`config.mk`:
```
export PLATFORM = asap7
export DESIGN_NAME = dac_sdm
export DESIGN_NICKNAME = d
export VERILOG_FILES = /design/src/rtl/dac_sdm.sv
export SDC_FILE = /design/constraint.sdc
export NUM_CORES = 1
export LEC_CHECK = 0
export BUFFER_PORTS_ARGS = -buffer_cell BUFx2_ASAP7_75t_R
export CAP_MARGIN = 20
export CELL_PAD_IN_SITES_DETAIL_PLACEMENT = 1
export CELL_PAD_IN_SITES_GLOBAL_PLACEMENT = 2
export CORE_AREA = 1 1 11.9 12.1
export CORNER = TC
export DETAILED_ROUTE_END_ITERATION = 8
export DIE_AREA = 0 0 12.9 13.1
export PLACE_DENSITY_LB_ADDON = 0.1
export SLEW_MARGIN = 20
export SYNTH_ARGS = -nofsm -noshare
export SYNTH_HDL_FRONTEND = slang
export SYNTH_SLANG_ARGS = --single-unit
export TNS_END_PERCENT = 20
```
`constraint.sdc`:
```
# times in ps, capacitances in fF
create_clock -name clk_dlf -period 670 [get_ports clk_dlf]
set_clock_uncertainty 20 [all_clocks]
set_input_delay 0 -clock clk_dlf [delete_from_list [all_inputs] [get_ports clk_dlf]]
set_output_delay 0 -clock clk_dlf [all_outputs]
set_load 2 [all_outputs]
```
`src/rtl/dac_sdm.sv`:
```
// dac_sdm: 2nd-order MASH 1-1 delta-sigma modulator from the loop-filter word to the DCO DAC code.
// Optional LFSR dither on the stage-1 input is built when DAC_SDM_DITHER_EN is defined.
module dac_sdm #(
  parameter int IN_W   = 16,
  parameter int FRAC_W = 12,
  parameter int OUT_W  = 5
) (
  input  logic              clk_dlf,
  input  logic              rst,
  input  logic              en,
  input  logic              din_vld,
  input  logic [IN_W-1:0]   din,
  output logic [OUT_W-1:0]  dac_code,
  output logic              sat_flag
);

  localparam int IW = IN_W - FRAC_W;
  localparam int YW = ((IW > OUT_W) ? IW : OUT_W) + 3;
  localparam logic signed [YW-1:0] CODE_MAX = YW'((1 << OUT_W) - 1);

  logic [IN_W-1:0]         din_q;
  logic [FRAC_W-1:0]       acc1;
  logic [FRAC_W-1:0]       acc2;
  logic                    c2_d;
  logic [IW-1:0]           int_part;
  logic [FRAC_W-1:0]       frac_part;
  logic                    dith;
  logic [FRAC_W:0]         s1;
  logic [FRAC_W:0]         s2;
  logic                    c1;
  logic                    c2;
  logic signed [YW-1:0]    y;

  function automatic logic [OUT_W-1:0] clamp_code(input logic signed [YW-1:0] v);
    if (v[YW-1])
      return '0;
    else if (v > CODE_MAX)
      return '1;
    else
      return v[OUT_W-1:0];
  endfunction

  function automatic logic out_of_range(input logic signed [YW-1:0] v);
    return v[YW-1] || (v > CODE_MAX);
  endfunction

`ifdef DAC_SDM_DITHER_EN
  logic [14:0] lfsr;

  // x^15 + x^14 + 1; frozen while the modulator is disabled
  always_ff @(posedge clk_dlf) begin
    if (rst)
      lfsr <= 15'h4A5D;
    else if (en)
      lfsr <= {lfsr[13:0], lfsr[14] ^ lfsr[13]};
  end

  assign dith = lfsr[0];
`else
  assign dith = 1'b0;
`endif

  assign int_part  = din_q[IN_W-1:FRAC_W];
  assign frac_part = din_q[FRAC_W-1:0];

  // Two cascaded first-order stages; stage-2 carry is differentiated via c2_d
  always_comb begin
    s1 = {1'b0, acc1} + {1'b0, frac_part} + {{FRAC_W{1'b0}}, dith};
    c1 = s1[FRAC_W];
    s2 = {1'b0, acc2} + {1'b0, s1[FRAC_W-1:0]};
    c2 = s2[FRAC_W];
    y  = $signed({{(YW-IW){1'b0}}, int_part})
       + $signed({{(YW-1){1'b0}}, c1})
       + $signed({{(YW-1){1'b0}}, c2})
       - $signed({{(YW-1){1'b0}}, c2_d});
  end

  // Register stage: captured input, modulator state and output code
  always_ff @(posedge clk_dlf) begin
    if (rst) begin
      din_q    <= '0;
      acc1     <= '0;
      acc2     <= '0;
      c2_d     <= 1'b0;
      dac_code <= '0;
      sat_flag <= 1'b0;
    end else begin
      if (din_vld)
        din_q <= din;
      if (en) begin
        acc1     <= s1[FRAC_W-1:0];
        acc2     <= s2[FRAC_W-1:0];
        c2_d     <= c2;
        dac_code <= clamp_code(y);
        sat_flag <= out_of_range(y);
      end else begin
        // Disabled: pass the integer part straight through and restart from zero state
        acc1     <= '0;
        acc2     <= '0;
        c2_d     <= 1'b0;
        dac_code <= {{(OUT_W-IW){1'b0}}, int_part};
        sat_flag <= 1'b0;
      end
    end
  end

endmodule

```
==> results of run 1 <==
-- area by class of cell --
cell class	instances	share of cell area
Clock buffer	7	0.0199
Timing Repair Buffer	113	0.159
Clock inverter	1	0.00191
Multi-Input combinational cell	217	0.499
Inverter	25	0.0204
Sequential cell	47	0.256
Tap cell	80	0.0436
-- Yosys cell counts (all sizes together), types with 9 or more instances --
cell | n | area share
DFFHQN | 47 | 0.32
BUF | 12 | 0.022
AND2 | 23 | 0.047
NOR2 | 14 | 0.029
INV | 25 | 0.026
AO21 | 14 | 0.030
MAJ | 9 | 0.028
XNOR2 | 28 | 0.11
NAND2 | 19 | 0.039
OA211 | 22 | 0.060
OR3 | 10 | 0.021
XOR2 | 9 | 0.034
-- state kept, by name, indices dropped and copies added, names as in the netlist --
signal and flops:
din_q 16, acc1 12, acc2 12, dac_code 5, c2_d 1, sat_flag 1
-- where the power goes --
part,switching (mW),total (mW),internal (mW)
Clock,0.0308,0.0629,0.0321
Combinational,0.0279,0.0651,0.0372
Sequential,0.00730,0.0973,0.0900
-- how the worst max path moves through the flow --
stage | endpoint | slack (ps) | cells past startpoint | from
2_1_floorplan | dac_code[2] | 17 | 21 | din_q[0]
6_report | dac_code[2] | 28 | 21 | din_q[0]
4_1_cts | dac_code[2] | 12 | 21 | acc1[1]
3_5_place_dp | dac_code[2] | 11 | 21 | acc1[1]
3_3_place_gp | dac_code[2] | 17 | 21 | acc1[1]
5_1_grt | dac_code[2] | -3 | 21 | din_q[0]
-- what timing repair did --
action / CTS / global route
endpoints found under the setup margin: 0 / 2
setup buffers: 0 / 4
hold buffers: 77 / 0
endpoints found under the hold margin: 26 / 0
-- through the flow --
| step | worst slack [ps] | hold WS [ps] | std cells |
|---|---|---|---|
| global route | -2.82 | 4.96 | 490 |
| detailed placement | 10.8 | -0.319 | 401 |
| floorplan | 17.4 | -25.3 | 301 |
| finish | 28.0 | 3.51 | 490 |
| global placement | 17.0 | -0.0411 | 399 |
| CTS | 11.8 | 0.612 | 486 |
-- tightest hold or removal path, cell delays in order --
cell and delay [ps]:
BUFx2_ASAP7_75t_R 13, INVx1_ASAP7_75t_R 28, OA211x2_ASAP7_75t_R 41, BUFx2_ASAP7_75t_R 19
-- routing by layer --
layer	routed length (µm)	part of all wire	global-route usage	vias to the layer above
M7	0	0	0	-
M6	0	0	0	0
M5	25	0.030	0.0229	0
M4	35	0.042	0.0173	21
M3	437	0.53	0.140	62
M2	334	0.40	0.132	1637
M1	-	-	-	1224
-- kinds of logic (layout without fill, tap and decap cells) --
kind of cell / after synthesis / after routing / synth area share
DFF: 47 / 47 / 0.323
and+or+nand+nor: 93 / 93 / 0.202
xor gates and xnor gates: 37 / 37 / 0.143
adders and majority gates: 16 / 16 / 0.0615
buffers and inverters: 37 / 146 / 0.0481
AOI/OAI and AO/OA: 71 / 71 / 0.222
==> impl_metrics.ini, run 1 <==
[routing]
route.antenna.remaining_nets = 0
drc = 0
detailedRoute.firstPassIterationCount = 4
route.final.wire_length_um = 832
iteration_0_drc_markers = 37
vias = 2944
routedWlPerCell_um = 1.70
post_drt_via_cell_ratio = 6.01

[sta]
maxClockFrequency_mhz = 1560
timing.setup.tns_ps = 0
unrepaired_setup_endpoints_after_global_routing = yes
finalSetupViolCount = 0
tightest_slew_ps = 174
drv_slew = 0
period_needed_ps = 642
finalCritPeriodShare = 0.958
slew-limit-headroom = 0.457
final_hold_viol_count = 0

[setup_path]
critical_path.max_fanout = 2
regToRegStartpoint = din_q[0]
critical_path.slowest_cell = DFFHQNx1_ASAP7_75t_R
crit_required_ps = 701
critPathLaunchType = flop
timing.critical_path.cells = NOR2x1, FAx1, INVx1, FAx1, INVx1, FAx1, FAx1, INVx1, MAJx2, OR3x1, AO221x2, AOI221x1, OR3x1, OA21x2, FAx1, INVx1, FAx1, XNOR2x2, AO21x1, OA21x2, NOR2x1
arr_time_crit_path_ps = 673
most_frequent_cp_cell = FAx1_ASAP7_75t_R
r2r_worst_path_depth = 21
crit-reg2reg-capture = dac_code[2]
timing.critical_path.max_delay_family = adder cells
crit_path_end_kind = flop
largest_stage_delay_on_the_critical_path_ps = 61
timing.reg2reg.setup_slack_ps = 28
cp.buffers_inverters = 4
worst-setup-path-type = flop to flop

[worst_hold_path]
worstHoldEndpoint = din_q[7]
path_type_of_the_worst_min_delay_path = input pin to flop
holdPathStages = 4
min_delay_startpoint = din_vld

[layout]
multi_input_comb_area_um2 = 26.7
commonest_non_fill_non_tap_cell_in_the_layout = BUFx2_ASAP7_75t_R
postLayoutCoreUtil = 0.456
ff_latch_area_um2 = 13.7
nNetsFinal = 436
commonest_cells_after_routing_fill_and_taps_aside = BUFx2_ASAP7_75t_R, DFFHQNx1_ASAP7_75t_R, INVx1_ASAP7_75t_R
antenna_cells_inserted = 0
final_area_um2 = 53.5
fillCellCount = 758
fraction_of_layout_cells_with_a_size_suffix_above_1 = 0.573
area.growth.synth_to_final_pct = 26.1

[floorplanning]
design.die.area_um2 = 169
core_area_um2 = 117
starting_density_of_the_core = 0.362
dieWidth_um = 12.9
num_rows = 40
io_pins = 26
die-height_um = 13.1

[synth]
postSynth.topFlopCell = DFFHQNx1_ASAP7_75t_R
netlist_instances = 301
syn-num-nets = 328
seq_area_frac_synth = 0.323
postSynthRegisterBits = 47
synth-warning-count = 1
ys_types = 38
netlist_area_um2 = 42.4
synth_area_per_cell_um2 = 0.141
synthArstFlopShare = 0

[cts]
insertion_delay_ps = 61
cts_tree = done
clkSlewWorstSetupHoldPaths_ps = 29
cts_num_sinks = 47
postCtsResizedCells = 0
cts_root_buf = BUFx4_ASAP7_75t_R
cts-htree-levels = 2
cts_inserted_buffers = 5
clockBufferDepth = 2

[power_and_ir_drop]
vdd.ir_drop.worst_v = 0.00215
post-layout-total-power_mw = 0.225
cellPowerDensity_nw_per_um2 = 4210
total_leakage_power_nw = 45.9

[global_routing]
first_global_vias = 2957
grt_overflow = 0
grt_first_pass_wirelength_um = 1360
grt_util_all_layers = 0.0643
grt_max_degree = 24

[placement]
finalWeightedCongestion = 0.507
hpwlAfterDp_um = 564
port_buffers = 25
cell_area_placed_um2 = 46.4

[flow_run]
max_cap_viol_count = 0

[run_status]
result_of_the_run = completed
Note: power is estimated with default switching activity, not from simulation.
==> inputs of run 2 (changes only) <==
--- a/config.mk
+++ b/config.mk
@@ -11,9 +11,11 @@
 export CELL_PAD_IN_SITES_GLOBAL_PLACEMENT = 2
 export CORE_AREA = 1 1 11.9 12.1
 export CORNER = TC
+export CTS_CLUSTER_SIZE = 12
 export DETAILED_ROUTE_END_ITERATION = 8
 export DIE_AREA = 0 0 12.9 13.1
-export PLACE_DENSITY_LB_ADDON = 0.1
+export HOLD_SLACK_MARGIN = 5.0
+export PLACE_DENSITY_LB_ADDON = 0.3
 export SLEW_MARGIN = 20
 export SYNTH_ARGS = -nofsm -noshare
 export SYNTH_HDL_FRONTEND = slang
==> impl_metrics.ini, run 2 (same netlist as run 1, synthesis figures left out) <==
[global_routing]
first_global_vias = 3006
grt_first_pass_wirelength_um = 1300
grt_util_all_layers = 0.0601
grt_overflow = 0
grt_max_degree = 24

[cts]
insertion_delay_ps = 60
clockBufferDepth = 2
cts_tree = done
cts_num_sinks = 47
cts_inserted_buffers = 5
clkSlewWorstSetupHoldPaths_ps = 28
cts_root_buf = BUFx4_ASAP7_75t_R
cts-htree-levels = 2

[power_and_ir_drop]
post-layout-total-power_mw = 0.224
cellPowerDensity_nw_per_um2 = 4200
vdd.ir_drop.worst_v = 0.00186
total_leakage_power_nw = 45.6

[layout]
largest_register_ff_count = 16
multi_input_comb_area_um2 = 26.7
ff_latch_area_um2 = 13.7
antenna_cells_inserted = 0
fraction_of_layout_cells_with_a_size_suffix_above_1 = 0.575
fillCellCount = 759
largest_register = din_q
final_area_um2 = 53.3
postLayoutCoreUtil = 0.455
commonest_cells_after_routing_fill_and_taps_aside = BUFx2_ASAP7_75t_R, DFFHQNx1_ASAP7_75t_R, INVx1_ASAP7_75t_R, AND2x2_ASAP7_75t_R, OA211x2_ASAP7_75t_R
nNetsFinal = 433
commonest_non_fill_non_tap_cell_in_the_layout = BUFx2_ASAP7_75t_R
area.growth.synth_to_final_pct = 25.6
largestRegisters = din_q (16), acc1 (12), acc2 (12)

[sta]
finalSetupViolCount = 0
final_hold_viol_count = 0
drv_slew = 0
tightest_slew_ps = 170
period_needed_ps = 641
finalCritPeriodShare = 0.957
maxClockFrequency_mhz = 1560
slew-limit-headroom = 0.469

[routing]
detailedRoute.firstPassIterationCount = 3
routedLengthm2_um = 330
dr_wl_m4_um = 26
route.final.wire_length_um = 793
drc = 0
detailroute.wirelength.m3_um = 416
vias = 2932
post_drt_via_cell_ratio = 6.02
route.antenna.remaining_nets = 0
routed.top_layer = M5
routedWlPerCell_um = 1.63
iteration_0_drc_markers = 52

[placement]
finalWeightedCongestion = 0.529
hpwlAfterDp_um = 549
cell_area_placed_um2 = 46.4
port_buffers = 25

[flow_run]
max_cap_viol_count = 0

[setup_path]
crit_path_end_kind = flop
wp_depth = 21
cp_launch_point = din_q[0]
arr_time_crit_path_ps = 671
critical_path.slowest_cell = DFFHQNx1_ASAP7_75t_R
regToRegStartpoint = din_q[0]
most_frequent_cp_cell = FAx1_ASAP7_75t_R
worst-setup-path-type = flop to flop
critPathLaunchType = flop
timing.critical_path.max_delay_family = adder cells
cp.buffers_inverters = 4
critical_path.max_fanout = 3
largest_stage_delay_on_the_critical_path_ps = 60
r2r_worst_path_depth = 21
crit_required_ps = 700
timing.critical_path.cells = NOR2x1, FAx1, INVx1, FAx1, INVx1, FAx1, FAx1, INVx1, MAJx2, OR3x1, AO221x2, AOI221x1, OR3x1, OA21x2, FAx1, INVx1, FAx1, XNOR2x2, AO21x1, OA21x2, NOR2x1

[floorplanning]
core_area_um2 = 117
io_pins = 26
num_rows = 40
design.die.area_um2 = 169
starting_density_of_the_core = 0.362
die-height_um = 13.1
dieWidth_um = 12.9

[worst_hold_path]
path_type_of_the_worst_min_delay_path = input pin to flop
min_delay_startpoint = en
holdPathStages = 5

[run_status]
result_of_the_run = completed
[run 2: changes by cell type in the layout (fill, tap and decap cells not counted)]
| cell | previous run | this run |
|---|---|---|
| INVx1_ASAP7_75t_R | 25 | 23 |
| BUFx3_ASAP7_75t_R | 9 | 8 |
| BUFx2_ASAP7_75t_R | 102 | 100 |
| INVx2_ASAP7_75t_R | 0 | 2 |
[run 2: cell type report]
class / count / area share
Tap cell: 80 / 0.0438
Clock buffer: 7 / 0.0200
Clock inverter: 1 / 0.00191
Inverter: 25 / 0.0211
Timing Repair Buffer: 110 / 0.155
Multi-Input combinational cell: 217 / 0.501
Sequential cell: 47 / 0.257
[run 2: stage by stage]
step | instances | hold WS (ps) | setup slack (ps) | TNS (ps)
6_report | 487 | 10.5 | 28.5 | 0
5_1_grt | 487 | 10.0 | -1.48 | -1.48
3_3_place_gp | 399 | -0.308 | 19.4 | 0
4_1_cts | 484 | 8.81 | 13.1 | 0
2_1_floorplan | 301 | -25.3 | 17.4 | 0
3_5_place_dp | 401 | -0.742 | 12.8 | 0
[run 2: power breakdown]
part / switching, mW / internal (mW)
registers: 0.00731 / 0.0900
clock network: 0.0299 / 0.0321
logic: 0.0276 / 0.0369
total: 0.0648 / 0.159
[run 2: repair_timing]
action,CTS,global route
setup buffers,0,3
endpoints found under the hold margin,34,0
hold buffers,75,0
gates resized for setup,0,2
setup endpoints to repair,0,2
[run 2: final timing paths]
check	slack [ps]	to
min	11	acc2[3]
max	29	dac_code[2]
max reg2reg	29	dac_code[2]
min reg2reg	53	acc2[3]
[run 2: layer usage]
metal	vias to the layer above	GRT usage
M3	55	0.132
M1	1220	-
M2	1637	0.127
M5	0	0.0176
M4	20	0.0159
M6	0	0
M7	-	0
[run 2: worst register-to-register path, delay by kind of cell (launching register included)]
kind | cells | stage delay [ps]
fa+ha+maj | 7 | 226
compound gates | 5 | 117
simple gates | 4 | 83
buf+inv | 4 | 79
flops | 1 | 60
xor+xnor | 1 | 47
